## config.mk

```make
export PLATFORM = asap7
export DESIGN_NAME = video_out_sel
export DESIGN_NICKNAME = d
export VERILOG_FILES = /design/src/rtl/video_pkg.sv /design/src/rtl/frame_geo_chk.sv /design/src/rtl/video_out_sel.sv
export SDC_FILE = /design/constraint.sdc
export NUM_CORES = 1
export LEC_CHECK = 0
export BUFFER_PORTS_ARGS = -buffer_cell BUFx4_ASAP7_75t_R
export CAP_MARGIN = 20
export CORE_MARGIN = 2
export CORE_UTILIZATION = 40
export CORNER = TC
export CTS_BUF_LIST = BUFx16f_ASAP7_75t_R
export DETAILED_ROUTE_END_ITERATION = 10
export SETUP_SLACK_MARGIN = 40.0
export SLEW_MARGIN = 0
export SYNTH_ARGS = -nofsm -noshare
export SYNTH_HDL_FRONTEND = slang
export SYNTH_SLANG_ARGS = --single-unit
```

## constraint.sdc

```tcl
# times in ps, capacitances in fF
create_clock -name clk -period 1030 [get_ports clk]
set_clock_uncertainty 5 [all_clocks]
set_input_delay 103 -clock clk [delete_from_list [all_inputs] [get_ports clk]]
set_output_delay 103 -clock clk [all_outputs]
set_load 1 [all_outputs]
```

## src/rtl/video_pkg.sv

```systemverilog
// Shared definitions for the video output stage: pixel modes and default geometry.
package video_pkg;

  typedef enum logic [1:0] {
    MODE_PASS = 2'd0,
    MODE_INV  = 2'd1,
    MODE_BIN  = 2'd2,
    MODE_PAT  = 2'd3
  } mode_e;

  localparam int DW_DEF     = 8;
  localparam int H_DISP_DEF = 640;
  localparam int V_DISP_DEF = 480;

endpackage

```

## src/rtl/frame_geo_chk.sv

```systemverilog
// Frame geometry checker: column/line/frame counters and sticky geo_err.
// Counter outputs for the test pattern exist only with VIDEO_OUT_PATTERN_EN.
module frame_geo_chk import video_pkg::*; #(
  parameter int H_DISP = H_DISP_DEF,
  parameter int V_DISP = V_DISP_DEF,
  parameter int CW     = 16
) (
  input  logic          clk,
  input  logic          rst,
  input  logic          de,
  input  logic          boundary,
  input  logic          ch_switch,
`ifdef VIDEO_OUT_PATTERN_EN
  output logic [CW-1:0] col_cnt,
  output logic [CW-1:0] line_cnt,
`endif
  output logic [15:0]   frame_cnt,
  output logic          geo_err
);

  logic          de_prev_q, de_prev_d;
  logic [CW-1:0] col_q, col_d;
  logic [CW-1:0] line_q, line_d;
  logic [15:0]   frame_q, frame_d;
  logic          err_q, err_d;
  logic          armed_q, armed_d;
  logic          de_fall;

  always_comb begin
    de_prev_d = de;
    col_d     = col_q;
    line_d    = line_q;
    frame_d   = frame_q;
    err_d     = err_q;
    armed_d   = armed_q;
    de_fall   = de_prev_q & ~de;

    if (de) col_d = col_q + 1'b1;
    if (de_fall) begin
      col_d  = '0;
      line_d = line_q + 1'b1;
      if (col_q != CW'(H_DISP)) err_d = 1'b1;
    end

    // A line ending on the boundary cycle belongs to the new frame.
    if (boundary) begin
      if (armed_q && (frame_q != '0) && (line_q != CW'(V_DISP))) err_d = 1'b1;
      line_d  = de_fall ? CW'(1) : '0;
      frame_d = frame_q + 1'b1;
      armed_d = ~ch_switch;
    end
  end

  always_ff @(posedge clk or posedge rst) begin
    if (rst) begin
      de_prev_q <= 1'b0;
      col_q     <= '0;
      line_q    <= '0;
      frame_q   <= '0;
      err_q     <= 1'b0;
      armed_q   <= 1'b0;
    end else begin
      de_prev_q <= de_prev_d;
      col_q     <= col_d;
      line_q    <= line_d;
      frame_q   <= frame_d;
      err_q     <= err_d;
      armed_q   <= armed_d;
    end
  end

`ifdef VIDEO_OUT_PATTERN_EN
  assign col_cnt  = col_q;
  assign line_cnt = line_q;
`endif
  assign frame_cnt = frame_q;
  assign geo_err   = err_q;

endmodule

```

## src/rtl/video_out_sel.sv

```systemverilog
// Output stage: per-frame stream select + pixel mode, grey-to-RGB, geometry check.
// Mode 3 is a col^line test pattern with VIDEO_OUT_PATTERN_EN, else white.
module video_out_sel import video_pkg::*; #(
  parameter int DW     = DW_DEF,
  parameter int N_CH   = 3,
  parameter int SW     = 2,
  parameter int H_DISP = H_DISP_DEF,
  parameter int V_DISP = V_DISP_DEF
) (
  input  logic               clk,
  input  logic               rst,
  input  logic [N_CH-1:0]    ch_de,
  input  logic [N_CH-1:0]    ch_hsync,
  input  logic [N_CH-1:0]    ch_vsync,
  input  logic [N_CH*DW-1:0] ch_data,
  input  logic [SW-1:0]      sel_in,
  input  logic [1:0]         mode_in,
  input  logic [DW-1:0]      thresh_in,
  output logic               VGA_hsync,
  output logic               VGA_vsync,
  output logic               VGA_de,
  output logic [3*DW-1:0]    VGA_data,
  output logic [SW-1:0]      sel_active,
  output logic [15:0]        frame_cnt,
  output logic               geo_err
);

  logic [SW-1:0]   sel_q, sel_d;
  mode_e           mode_q, mode_d;
  logic [DW-1:0]   thresh_q, thresh_d;
  logic            vs_prev_q, vs_prev_d;
  logic            boundary, ch_switch;

  logic            s1_de_q, s1_de_d, s1_hs_q, s1_hs_d, s1_vs_q, s1_vs_d;
  logic [DW-1:0]   s1_data_q, s1_data_d, s1_thresh_q, s1_thresh_d;
  mode_e           s1_mode_q, s1_mode_d;

  logic            vga_de_q, vga_de_d, vga_hs_q, vga_hs_d, vga_vs_q, vga_vs_d;
  logic [3*DW-1:0] vga_data_q, vga_data_d;
  logic [DW-1:0]   g;

`ifdef VIDEO_OUT_PATTERN_EN
  logic [15:0]     col_cnt, line_cnt;
  logic [DW-1:0]   s1_pat_q, s1_pat_d;
`endif

  always_comb begin
    sel_d    = sel_q;
    mode_d   = mode_q;
    thresh_d = thresh_q;
    boundary = ch_vsync[sel_q] & ~vs_prev_q;
    if (boundary) begin
      if (int'(sel_in) < N_CH) sel_d = sel_in;
      mode_d   = mode_e'(mode_in);
      thresh_d = thresh_in;
    end
    ch_switch = boundary && (sel_d != sel_q);
    // Track the channel that will be active next so a switch cannot fake an edge.
    vs_prev_d = ch_vsync[sel_d];

    s1_de_d     = ch_de[sel_q];
    s1_hs_d     = ch_hsync[sel_q];
    s1_vs_d     = ch_vsync[sel_q];
    s1_data_d   = ch_data[int'(sel_q)*DW +: DW];
    s1_mode_d   = mode_q;
    s1_thresh_d = thresh_q;
`ifdef VIDEO_OUT_PATTERN_EN
    s1_pat_d    = col_cnt[DW-1:0] ^ line_cnt[DW-1:0];
`endif
  end

  always_comb begin
    g = s1_data_q;
    case (s1_mode_q)
      MODE_PASS: g = s1_data_q;
      MODE_INV:  g = ~s1_data_q;
      MODE_BIN:  g = (s1_data_q >= s1_thresh_q) ? '1 : '0;
`ifdef VIDEO_OUT_PATTERN_EN
      MODE_PAT:  g = s1_pat_q;
`else
      MODE_PAT:  g = '1;
`endif
    endcase
    vga_de_d   = s1_de_q;
    vga_hs_d   = s1_hs_q;
    vga_vs_d   = s1_vs_q;
    vga_data_d = s1_de_q ? {3{g}} : '0;
  end

  always_ff @(posedge clk or posedge rst) begin
    if (rst) begin
      sel_q       <= '0;
      mode_q      <= MODE_PASS;
      thresh_q    <= '0;
      vs_prev_q   <= 1'b0;
      s1_de_q     <= 1'b0;
      s1_hs_q     <= 1'b0;
      s1_vs_q     <= 1'b0;
      s1_data_q   <= '0;
      s1_mode_q   <= MODE_PASS;
      s1_thresh_q <= '0;
`ifdef VIDEO_OUT_PATTERN_EN
      s1_pat_q    <= '0;
`endif
      vga_de_q    <= 1'b0;
      vga_hs_q    <= 1'b0;
      vga_vs_q    <= 1'b0;
      vga_data_q  <= '0;
    end else begin
      sel_q       <= sel_d;
      mode_q      <= mode_d;
      thresh_q    <= thresh_d;
      vs_prev_q   <= vs_prev_d;
      s1_de_q     <= s1_de_d;
      s1_hs_q     <= s1_hs_d;
      s1_vs_q     <= s1_vs_d;
      s1_data_q   <= s1_data_d;
      s1_mode_q   <= s1_mode_d;
      s1_thresh_q <= s1_thresh_d;
`ifdef VIDEO_OUT_PATTERN_EN
      s1_pat_q    <= s1_pat_d;
`endif
      vga_de_q    <= vga_de_d;
      vga_hs_q    <= vga_hs_d;
      vga_vs_q    <= vga_vs_d;
      vga_data_q  <= vga_data_d;
    end
  end

  frame_geo_chk #(
    .H_DISP (H_DISP),
    .V_DISP (V_DISP),
    .CW     (16)
  ) u_geo (
    .clk       (clk),
    .rst       (rst),
    .de        (ch_de[sel_q]),
    .boundary  (boundary),
    .ch_switch (ch_switch),
`ifdef VIDEO_OUT_PATTERN_EN
    .col_cnt   (col_cnt),
    .line_cnt  (line_cnt),
`endif
    .frame_cnt (frame_cnt),
    .geo_err   (geo_err)
  );

  assign VGA_de     = vga_de_q;
  assign VGA_hsync  = vga_hs_q;
  assign VGA_vsync  = vga_vs_q;
  assign VGA_data   = vga_data_q;
  assign sel_active = sel_q;

endmodule

```

=== Word level (Yosys, flattened, before mapping) ===
Cells that the tools add are included.

* Bits in registers: 111
* Input port bits: 47
* Output and inout port bits: 46
* Word-level logic and storage cells: 68

* $add $sub $neg: 3
* Magnitude comparators: 4
* Equality and inequality tests: 6
* Shift operators: 1
* Mux-type cells: 22
* Bitwise gates (word level): 6
* Reductions and logical operators: 7

{| class="wikitable"
|+ Operator list
! operator !! number
|-
| $mux W16 || 4
|-
| $add A16 B1 Y16 const B || 3
|-
| $pmux W8 S4 || 1
|-
| $mux W24 || 1
|-
| $shiftx A24 B6 Y8 || 1
|-
| $ne A16 B10 Y1 const B || 1
|-
| $ne A16 B9 Y1 const B || 1
|-
| $reduce_bool A16 Y1 || 1
|-
| $mux W1 || 9
|-
| $bmux W1 S2 || 4
|-
| $ge A8 B8 Y1 || 1
|-
| $mux W8 || 1
|-
| $not A8 Y8 || 1
|-
| $lt A2 B3 Y1 const B || 2
|-
| $eq A2 B2 Y1 const B || 2
|-
| $mux W2 || 2
|-
| $reduce_bool A2 Y1 || 2
|-
| $logic_and A1 B1 Y1 || 3
|-
| $not A1 Y1 || 3
|-
| $and A1 B1 Y1 || 2
|-
| $eq A2 B1 Y1 const B || 1
|-
| $logic_not A2 Y1 || 1
|-
| $lt A2 B2 Y1 const B || 1
|-
| $ne A2 B2 Y1 || 1
|}

=== Depth between registers and ports, before layout ===
Gate-level depths: netlist of run 1.

* Word-level depth: 7
* Gate-level depth with buffers: 8
* Depth with buffers taken out: 7

=== Modules after synthesis ===
Synthesis of run 1 repeated with hierarchy kept, for this count alone.

* Cells, all modules: 478
* Area, all modules: 71.909 um^2

{| class="wikitable"
|+ Modules (own cells, without submodules)
! module !! times used !! cells each !! area an instance (um^2) !! seq. area each (um^2)
|-
| frame_geo_chk || 1 || 260 || 39.497 || 19.333
|-
| video_out_sel || 1 || 218 || 32.411 || 17.059
|}

=== Worst setup path after synthesis of run 1 ===
Ideal clock, no wire load.

* Path type: input to register
* From: in ch_vsync[0]
* To: reg u_geo.frame_q[13] (netlist: u_geo.frame_cnt[13])
* Library setup time: 25.5 ps
* Data arrival time: 327.6 ps
* Setup slack: 671.9 ps
* Stages on the path: 7
* Path buffers: 1
* Cell sequence: NAND2x1 > OA211x2 > OR3x1 > OR5x1 > BUFx3 > OR4x1 > XNOR2x1

* Longest elaborated chain between the ends: 3

{| class="wikitable"
|+ Ends and longest elaborated chain
! item !! RTL line !! text
|-
| start: declaration || video_out_sel.sv:14 || <nowiki>input logic [N_CH-1:0] ch_vsync,</nowiki>
|-
| $bmux W1 S2 || video_out_sel.sv:51 || <nowiki>boundary = ch_vsync[sel_q] & ~vs_prev_q;</nowiki>
|-
| $mux W1 (implied by the code) || video_out_sel.sv:51 ||
|-
| $and A1 B1 Y1 || video_out_sel.sv:51 ||
|-
| end signal: assignment || frame_geo_chk.sv:66 || <nowiki>frame_q <= frame_d;</nowiki>
|-
| end: declaration || frame_geo_chk.sv:24 || <nowiki>logic [15:0] frame_q, frame_d;</nowiki>
|}

Every way passes these cells. The select of a mux whose other input is x is not followed.
A chain may end at the register's enable or synchronous reset.

=== Final worst setup path of run 1 ===
* From: reg sel_q[1] (netlist: sel_active[1])
* To: reg u_geo.line_q[8]

* Longest elaborated chain between the ends: 5
* Elaborated cells between the ends (all ways): 9
* Classes of those cells: 5 x mux; 3 x bitwise; 1 x reduce/logical

{| class="wikitable"
|+ Ends and longest elaborated chain
! item !! RTL line !! text
|-
| start: declaration || video_out_sel.sv:28 || <nowiki>logic [SW-1:0] sel_q, sel_d;</nowiki>
|-
| start signal: assignment || video_out_sel.sv:110 || <nowiki>sel_q <= sel_d;</nowiki>
|-
| $bmux W1 S2 || video_out_sel.sv:137 || <nowiki>.de (ch_de[sel_q]),</nowiki>
|-
| $mux W1 (implied by the code) || video_out_sel.sv:137 ||
|-
| $not A1 Y1 || frame_geo_chk.sv:36 || <nowiki>de_fall = de_prev_q & ~de;</nowiki>
|-
| $and A1 B1 Y1 || frame_geo_chk.sv:36 ||
|-
| $reduce_bool A2 Y1 (no line) || n/a ||
|-
| end signal: assignment || frame_geo_chk.sv:65 || <nowiki>line_q <= line_d;</nowiki>
|-
| end: declaration || frame_geo_chk.sv:23 || <nowiki>logic [CW-1:0] line_q, line_d;</nowiki>
|}

Several ways; a longest one is shown, not always the timed one. The select of a mux whose other input is x is not followed.

==> results.txt, run 1 <==
- Status: completed
- Share of layout cells above drive strength 1: 0.316
- Global routing finished with a remaining overflow of 0.
* Die area: around 300 sq um
- The share of the Yosys chip area taken by registers is 0.519.
- For this run, design rule violations remaining after detail routing come to 0.
* Required @ worst endpoint: 1054 ps
* Clock sinks: 95
- Clock slew seen by the registers of the worst setup and hold paths: ~11 ps
- Horiz. Die Dim: 17.2 um
- Detailed-routing iteration count for the pre-antenna-repair pass: 4
- CTS tree: done
- Boundary Pins: 93
- Worst hold margin: around 42 ps
* Routability congestion estimate: 0.551
- After synthesis, the largest family of logic cells by area is simple AND/OR/NAND/NOR gates.
* H-Tree Depth: 3
- In the finished design, the share of the clock period the worst path needs comes to 0.423.
* Worst reg2reg path depth: 6
* Resize count post-CTS: 0
- Diodes inserted: 0
* Overall global routing resource usage: 0.0582
* Prevailing post-synth register cell: DFFASRHQNx1
* Shortest period the worst path allows: around 440 ps
- The average instance in the mapped netlist occupies 0.152 sq um.
- Data arrival time of the worst path: 459 ps
- Netlist Area Pre-Place: between 60 and 70 sq um
* Synth async-reset ratio: 1.00
- In this run the static leakage power is 0.0617 uW.
- Post-detailed-placement half-perimeter wirelength: 1.07 mm
- Transition time of the tightest slew-check pin: 193 ps
- Hold bufs inserted after CTS: 0
- Entering global routing, the biggest net connects between 60 and 70 pins.
* Fin nets: 668
- The later pin in the worst-skew pair is clocked with a latency of 49 ps.
- Hold Crit Depth: 1
- Final count of pins violating max slew: 0
- XOR/XNOR share of the synthesized area: 0.0725
* Remaining number of nets flagged by the antenna check after routing: 0
- Worst setup EP type: register
- Compared with the post-synthesis result, the final layout area differs by 24.9%.
- Static timing analysis puts the maximum clock frequency at 2300 MHz.
- Number of vias in the routed layout: 4614
- After layout, the worst setup slack is ~590 ps.
* Input/output buffers: 92
- The worst hold path belongs to the class register to register.
* Final total power: 468 uW
* Yosys warnings: 1
- Root Buffer Master: BUFx16f
- The worst setup path is launched from a register.
- No sink is reached through more buffers than the 2 on the longest clock path.
* Maximum fanout along the worst path: 19
* PwrDens: between 5000 and 6000 mW/mm^2
- Compound-cell area share of the yosys netlist: 0.157
* Number of buffers added for setup after CTS: 0
- Of the total synthesized cell area, the portion taken by AND, OR, NAND and NOR gates is 0.166.
* Std cell rows: 48
- Final setup TNS: 0 ps
* Worst slack, placed: 598 ps
- The number of clock buffers added by TritonCTS is 9.
- Setup repair after global routing left no endpoint under its margin.
- Die boundary height: 17.2 um
* Count of routing violations after the opening detailed-route iteration: 83
- Starting density of the core: 0.410
- Setup violations, final: 0
- The tool flagged a number of max-cap violations equal to 0.
* Vias per cell: 6.39
- The number of global-route vias before repair is approximately 4200.
- Wire length after detailed routing: 1.40 mm
* Number of distinct library cells after synthesis: 31
- The first global-routing pass estimated 2.24 mm of wire.
* Critical Setup Path Class: register to register
- Slew HR: 0.398
- In the synthesized netlist, the number of instances is 455.
* Area inside the core boundary: 169 sq um
* Number of synthesized register bits: 95
- IR analysis of the VDD net gives a maximum drop of 1.62 mV.
* Number of hold violations in the final report: 0
- Adder-cell area share of the yosys netlist: 0.00378
* Average wire length per cell after detail routing: 1.93 um
-- synthesized netlist by cell type (2+ instances only) --
cell type	n	area share
MAJx2	2	0.0038
AO221x1	3	0.0063
OR3x1	24	0.030
AOI21x1	8	0.013
AND2x2	23	0.029
NOR2x1	6	0.0076
OR4x1	11	0.016
OR5x1	5	0.0084
AND4x1	8	0.012
OA211x2	13	0.022
BUFx3	3	0.0038
OR2x2	8	0.010
NAND2x1	18	0.023
AO22x1	10	0.019
DFFASRHQNx1	95	0.52
AO21x1	23	0.029
OAI21x1	19	0.032
OA21x2	13	0.019
XNOR2x2	12	0.028
XNOR2x1	4	0.010
XOR2x2	15	0.035
AO32x1	3	0.0050
AND5x1	6	0.010
INVx1	71	0.045
AND3x1	16	0.020
OA22x2	3	0.0063
BUFx2	29	0.030
-- sequential cells by signal, indices dropped and copies added (netlist names), 2 cells and up --
signal and cells:
u_geo.col_q 16, u_geo.frame_cnt 16, u_geo.line_q 16, VGA_data 8, s1_data_q 8, s1_thresh_d 8
s1_thresh_q 8, mode_q 2, s1_mode_q 2, sel_active 2
-- metrics by stage --
step / cell area, sq um / instances / util
2_1_floorplan: 73.5 / 549 / -
3_3_place_gp: 83.4 / 706 / 0.492
4_1_cts: 86.7 / 722 / 0.512
5_1_grt: 86.7 / 722 / 0.512
3_5_place_dp: 83.4 / 706 / 0.492
6_report: 86.7 / 722 / 0.512
-- per-layer routing --
| metal | routed length (um) | vias up | global-route usage |
|---|---|---|---|
| M2 | 548 | 2616 | 0.127 |
| M4 | 89 | 66 | 0.0224 |
| M6 | 0 | 0 | 0 |
| M5 | 92 | 0 | 0.0317 |
| M3 | 667 | 188 | 0.106 |
| M7 | 0 | - | 0 |
| M1 | - | 1744 | - |
-- where the power goes --
group	internal (uW)	switching (uW)
logic	107	84.5
clock network	61.8	42.7
registers	138	34.0
total	306	161
-- cell type report --
type	count	area, sq um
Multi-Input combinational cell	255	27.7
Sequential cell	95	36.0
Clock inverter	7	0.423
Fill cell	888	82.7
Inverter	71	3.13
Tie cell	95	4.16
Tap cell	96	2.80
Timing Repair Buffer	94	9.56
Clock buffer	9	2.89
-- worst max-delay path, cell delays in order, from the launching register on --
cell,delay (ps)
DFFASRHQNx1,112
INVx1,71
AO21x1,47
AO221x1,64
OR4x1,58
XOR2x2,38
AND2x2,19
-- cell usage in the layout, fill, tap and decap left out, drive strengths merged, types with 3 or more instances in the layout --
cell,synthesis,final
OR5,5,5
TIEHI,1,95
OAI21,19,19
XOR2,15,15
AO22,10,10
AND5,6,6
XNOR2,16,16
AND3,16,16
DFFASRHQN,95,95
OR4,11,11
OR3,24,24
AND4,8,8
AOI21,8,8
OA22,3,3
BUF,33,103
AND2,23,23
AO32,3,3
NOR2,6,6
OR2,8,8
OA211,13,13
NAND2,18,18
AO221,3,3
OA21,13,13
INV,71,78
AO21,23,23
-- worst paths after layout --
check | slack (ps) | endpoint | from
max reg2reg | 595 | u_geo.line_q[8] | sel_active[1]
min | 42 | VGA_vsync | s1_vs_q
max | 595 | u_geo.line_q[8] | sel_active[1]
min in group asynchronous | 74 | u_geo.col_q[13] | rst
min reg2reg | 42 | VGA_vsync | s1_vs_q
max in group asynchronous | 811 | u_geo.frame_cnt[15] | rst
-- logic make-up after synthesis --
family,Yosys count
compound gates,97
xor+xnor,31
fa+ha+maj,2
buf+inv,104
flops,95
other cells,1
simple gates,125
(Power assumes the default switching activity.)
==> run 2: changes to the inputs <==
- ABC_AREA: not set -> 1
- clock period: 1030 -> 390 ps (I/O delays scaled with it)
==> results.txt, run 2 <==
- Status: completed
- The congestion estimate from routability-driven global placement came to 0.559.
- Setup slack of the critical path after layout: 50.8 ps
- Std cell rows: 49
- The commonest cells after synthesis are DFFASRHQNx1, INVx1, NOR2x1, AO21x1, AND2x2.
- Sequential cell area in the final layout: 36.0 sq um
* Wire length after detailed routing: about 1.5 mm
- For this configuration, the core starts out at a cell density of 0.414.
- Maximum fanout along the worst path: 24
- Prevailing post-synth register cell: DFFASRHQNx1
- The core region is between 150 and 200 sq um.
- During I/O placement, the number of pins put on the boundary was 93.
* Post-detailed-placement half-perimeter wirelength: around 1.2 mm
* Worst hold margin: ~15 ps
- Via count of the first global-routing pass: 4687
- Horiz. Die Dim: 17.6 um
- Static timing analysis puts the maximum clock frequency at 2950 MHz.
* Die boundary height: 17.6 um
- Of the post-synthesis cell area, the dominant cell type holds 0.485.
- Largest net degree at the start of global routing: 59
- Die area: 311 sq um
- Worst reg2reg path depth: 10
* Transition time of the tightest slew-check pin: between 150 and 200 ps
- Maximum resistive drop on vdd: 4.60 mV
- Counting every instance in the synthesized netlist gives approximately 530.
- Setup violations, final: 0
- Measured on the finished design, the core utilization comes to 0.522.
* Worst hold path startpoint: thresh_in[3]
- Flop-to-flop setup slack: 51 ps
- Headroom to the max-slew limit came out at 0.429.
* Number of hold violations in the final report: 0
- By area the synthesized netlist is led by DFFASRHQNx1, INVx1, NOR2x1, AO21x1, AND2x2.
* Number of fill cells in the layout: 964
- Data arrival time of the worst path: 364 ps
* Clock sinks: between 90 and 100
- Input/output buffers: 92
- Number of distinct library cells after synthesis: 37
- Hold Crit Class: input pin to register
- Summing all multi-input logic gate instances after layout gives 31.7 sq um.
* Share of layout cells above drive strength 1: 0.298
- Final total power: roughly 1300 uW
- H-Tree Depth: 3
- Reported max-cap violation count: 0
- First-pass GRT wire length: 2.40 mm
- GRT overflow: 0
- Detailed-routing iteration count for the pre-antenna-repair pass: 3
- In this run, CTS created clock tree buffers numbering 9.
- Launching element type of the critical path: register
- Setup repair after global routing left no endpoint under its margin.
- Dividing the final minimum period by the clock period gives 0.870.
- Worst setup EP type: register
- STA puts the critical path data required time at slightly above 400 ps.
- After synthesis, the share of flip-flops with an asynchronous set or reset is 1.00.
- For this run, the number of Yosys warnings is 1.
* Worst-skew pair later-pin latency: ~50 ps
* Number of vias in the routed layout: 5029
- Leakage: 0.0693 uW
* Fin nets: 757
- Max Buffers Root-to-Sink: 2
* Most frequently used cell type in the post-synthesis netlist: DFFASRHQNx1
- Count of routing violations after the opening detailed-route iteration: 105
- Number of synthesized register bits: 95
- Synth-to-Final Area Change: 25.9%
* Remaining number of nets flagged by the antenna check after routing: 0
- TritonCTS built the clock tree.
- Most frequent cells in the layout: DFFASRHQNx1, TIEHIx1, INVx1, BUFx4, NOR2x1
* Vias per cell: between 6 and 7
* Number of remaining DRC errors: 0
* Final count of pins violating max slew: 0
- Following the worst setup path forward leads to its endpoint at u_geo.line_q[10].
- The worst register-to-register path begins at sel_active[1].
- Endpoint of the lowest-slack register-to-register path: u_geo.line_q[10]
- The number of antenna diodes in the final layout is 0.
- Critical path origin: sel_active[1]
- Clock-pin slew was measured on the worst setup and hold paths at 13 ps.
- In this run the power density over the cells is 14300 mW/mm^2.
- Syn_area_per_cell: 0.142 sq um
* Root Buffer Master: BUFx16f
* Hold bufs inserted after CTS: 0
- For this run, the register share of the synthesized area comes to 0.485.
- Netlist Area Pre-Place: about 74 sq um
- The critical path is of the register to register type.
- Overall global routing resource usage: 0.0606
* Worst slack, placed: 21.3 ps
- Average wire length per cell after detail routing: between 1.5 and 2 um
- Final setup TNS: 0 ps
- The worst path in the final design needs a cycle of between 300 and 400 ps, including I/O delays and setup.
- Largest area contributor in the synthesized netlist: DFFASRHQNx1
run 2: changes by cell type after synthesis, moves of 5 or more:
cell / previous run / this run
NOR2x1: 6 / 44
INVx1: 71 / 92
AO21x1: 23 / 43
OR3x1: 24 / 6
AND2x2: 23 / 40
AOI21x1: 8 / 22
OA211x2: 13 / 2
XNOR2x2: 12 / 1
NAND2x1: 18 / 26
OR2x2: 8 / 1
BUFx2: 29 / 24
NAND2x2: 0 / 5
OR5x1: 5 / 0
run 2: metal layers:
layer | GRT usage | share of wire | up-vias | wire, um
M4 | 0.0177 | 0.076 | 65 | 116
M3 | 0.119 | 0.47 | 253 | 724
M5 | 0.0261 | 0.060 | 0 | 92
M1 | - | - | 1942 | -
M6 | 0 | 0 | 0 | 0
M2 | 0.134 | 0.39 | 2769 | 600
M7 | 0 | 0 | - | 0
run 2: final cells by class:
cell class,count,area share
flip-flops and latches,95,0.385
multi-input cells,304,0.339
repair buffers,107,0.118
inverters,98,0.0477
tie cells,95,0.0444
clock buffers,9,0.0309
well taps,98,0.0305
clock inverters,7,0.00530
run 2: kinds of logic after synthesis:
kind of cell           synth area share
other                          0.000589
AND/OR/NAND/NOR                   0.213
XOR/XNOR                         0.0324
buffers and inverters            0.0883
flip-flops                        0.485
AO/OA/AOI/OAI                     0.181
run 2: worst min-delay path by stage:
stage                          end  depth (start not counted)
finish              s1_thresh_d[3]                          2
floorplan                  s1_vs_q                          2
CTS                      mode_q[0]                          2
global route             mode_q[0]                          2
global placement         VGA_vsync                          1
detailed placement       VGA_hsync                          1
run 2: stage by stage:
step,instance area (sq um),instances
2_1_floorplan,78.4,619
3_3_place_gp,89.2,788
3_5_place_dp,89.2,788
4_1_cts,93.3,810
5_1_grt,93.6,813
6_report,93.6,813
run 2: worst max-delay path, stage by stage, from the launching register on:
cell and delay [ps]:
DFFASRHQNx1 83, INVx4 23, NAND2x2 15, NOR2x1 14
OAI21x1 18, BUFx10 36, NAND2x2 30, NAND2x2 24
BUFx3 24, NAND2x1 11, AND3x4 29
run 2: power breakdown:
| group | switching (uW) | leakage (uW) | total [uW] | internal, uW |
|---|---|---|---|---|
| Clock | 117 | 0.00512 | 281 | 165 |
| Sequential | 58.7 | 0.0153 | 423 | 364 |
| Combinational | 333 | 0.0488 | 633 | 300 |
| Total | 508 | 0.0693 | 1340 | 829 |
run 2: what timing repair did:
| action | in CTS | in global routing |
|---|---|---|
| setup buffers | 6 | 3 |
| pin swaps | 2 | 2 |
| resized for setup | 2 | 2 |
| endpoints found under the setup margin | 9 | 5 |
==> run 3: changes to the inputs <==
- CORE_MARGIN: 2 -> 1.2
- GPL_ROUTABILITY_DRIVEN: not set -> 0
- clock period: 390 -> 350 ps (I/O delays scaled with it)
==> results.txt, run 3 (synthesized netlist as in run 2, its figures left out) <==
- After detailed routing, the number of vias per cell comes to between 6 and 7.
* First-pass GRT wire length: 2.39 mm
- Std cell rows: 49
- The critical path goes through BUFx6f -> OAI21x1 -> NOR2x1 -> OAI21x1 -> BUFx10 -> NAND2x2 -> NAND2x2 -> OR2x2 -> AND3x4.
* Slew HR: 0.613
* Required @ worst endpoint: ~370 ps
- Measured in cells, the most critical reg-to-reg path has a length of 9.
- Measured along the x axis, the die boundary spans 16.0 um.
- The initial utilization of the core area, before any placement, comes to 0.414.
- Area inside the core boundary: 179 sq um
- For this run the aggregate overflow at the end of global routing stands at 0.
- Clock sinks: 95
- slightly above 90 I/O pins were placed.
* Status: completed
- Max Buffers Root-to-Sink: 2
- Largest net degree at the start of global routing: 59
- Fill cells in the final layout number 942.
* Final count of pins violating max slew: 0
- Setup total negative slack on the finished layout was measured at 0 ps.
* Crit Reg-Reg Startpoint: sel_active[0]
- Detailed-routed wire length on M4: 95 um
* Most frequent cells in the layout: DFFASRHQNx1, TIEHIx1, BUFx4
- Reported max-cap violation count: 0
* Post-detailed-placement half-perimeter wirelength: around 1.1 mm
* Die boundary height: between 15 and 20 um
* Via count of the first global-routing pass: 4768
* Unrepaired setup endpoints after global routing: yes
- Slowest cell on crit path: DFFASRHQNx1
- The worst-case IR drop observed on VDD is 4.95 mV.
- Detailed-routing iteration count for the pre-antenna-repair pass: 3
- Across all register-to-register paths, the minimum setup slack is 42 ps.
- The number of antenna diodes in the final layout is 0.
* Wire length after detailed routing: 1.48 mm
* Input/output buffers: 92
- Delay of the slowest cell on the worst path: 70 ps
- Setup violations remaining at the end of the flow were counted as 0.
- From synthesis to final layout, the design area changed by 28.9%.
- The detailed router put a total of between 500 and 600 um of wire on M2.
* Inserted Clock Buffers: 9
- The setup path with the least slack is of type register to register.
- Period utilization: 0.879
- Hold bufs inserted after CTS: 0
* Total placed instance area: 89.9 sq um
- Worst-skew pair later-pin latency: 48 ps
- Overall global routing resource usage: 0.0714
* H-Tree Depth: 3
- At the pin with the least slew margin, the transition time is 124 ps.
* Root Buffer Master: BUFx16f
- Shortest period the worst path allows: 308 ps
- Number of vias in the routed layout: ~5100
- The count of nets left with antenna violations once routing finished came out at 0.
* Max frequency: 3250 MHz
* Endpoint of the lowest-slack register-to-register path: u_geo.line_q[10]
- CTS tree: done
- Launching element type of the critical path: register
* Hold Crit Depth: 2
- Of the cells placed in the final design, the portion with a size suffix greater than 1 is 0.323.
- Average wire length per cell after detail routing: about 1.8 um
* Clock slew seen by the registers of the worst setup and hold paths: about 12 ps
- With fillers left out, the area of the finished cells amounts to ~96 sq um.
- Data arrival time of the worst path: 332 ps
- Number of hold violations in the final report: 0
- In this run the most critical hold path is launched from thresh_in[1].
* Hold Crit Class: input pin to register
- On the final layout, the worst hold slack is 11.4 ps.
- Number of remaining DRC errors: 0
* Final cell utilization of the core: 0.534
- The detailed router finished its first iteration with ~140 violations.
- Maximum fanout along the worst path: 7
- Fin nets: 781
- Die area: 257 sq um
- The worst hold path terminates at s1_thresh_d[1].
- In this run the power density over the cells is 16200 mW/mm^2.
* Worst setup EP type: register
* Leakage: 0.0728 uW
* M3 Wirelength: roughly 730 um
## run 3: changes by cell type in the layout (fill, tap and decap cells not counted), sizes merged
cell	delta
BUF	+24
INV	-2
## run 3: how the worst max path moves through the flow
stage                        startpoint                 end  slack (ps)
after floorplan           sel_active[0]  u_geo.frame_cnt[6]          49
after global placement    sel_active[0]    u_geo.line_q[10]          10
after detailed placement  sel_active[0]    u_geo.line_q[10]           5
after CTS                 sel_active[0]    u_geo.line_q[10]          41
after global routing      sel_active[1]    u_geo.line_q[12]          31
final                     sel_active[0]    u_geo.line_q[10]          42
## run 3: where the power goes
group | switching (uW) | leakage [uW] | internal [uW]
clock network | 125 | 0.00496 | 181
logic | 387 | 0.0526 | 386
registers | 63.2 | 0.0153 | 406
total | 576 | 0.0728 | 973
## run 3: final cells by class
| type | count | area, sq um | share of cell area |
|---|---|---|---|
| clock buffer | 9 | 2.89 | 0.0301 |
| clock inverter | 5 | 0.350 | 0.00365 |
| multi-input combinational | 304 | 31.8 | 0.332 |
| inverter | 98 | 4.49 | 0.0469 |
| tie | 95 | 4.16 | 0.0434 |
| timing repair buffer | 131 | 13.2 | 0.138 |
| tap | 98 | 2.86 | 0.0298 |
| sequential | 95 | 36.0 | 0.376 |
## run 3: stage by stage
stage | setup slack [ps] | instances | power [uW]
4_1_cts | 41.3 | 822 | 1540
3_5_place_dp | 5.26 | 794 | 1180
5_1_grt | 30.6 | 835 | 1610
6_report | 42.3 | 835 | 1550
2_1_floorplan | 48.7 | 619 | 1030
3_3_place_gp | 10.1 | 794 | 1180
## run 3: per-layer routing
metal  global-route usage  up-vias  share of wire
M1                      -     1988              -
M3                  0.144      230           0.49
M2                  0.158     2859           0.40
M4                 0.0181       66          0.064
M6                      0        0              0
M5                 0.0287        0          0.047
M7                      0        -              0
## run 3: timing repair
action                                  4_1_cts  5_1_grt
endpoints found under the hold margin         0        0
setup buffers                                13       13
endpoints found under the setup margin       17       17
gates resized for setup                       2        4
gates cloned                                  1        0
pin swaps                                     2       12
## run 3: worst max-delay path, delay by kind of cell (launching register included)
family                 cells  cell delay, ps
AOI/OAI and AO/OA          2              38
and+or+nand+nor            5             113
buffers and inverters      2              59
DFF                        1              70
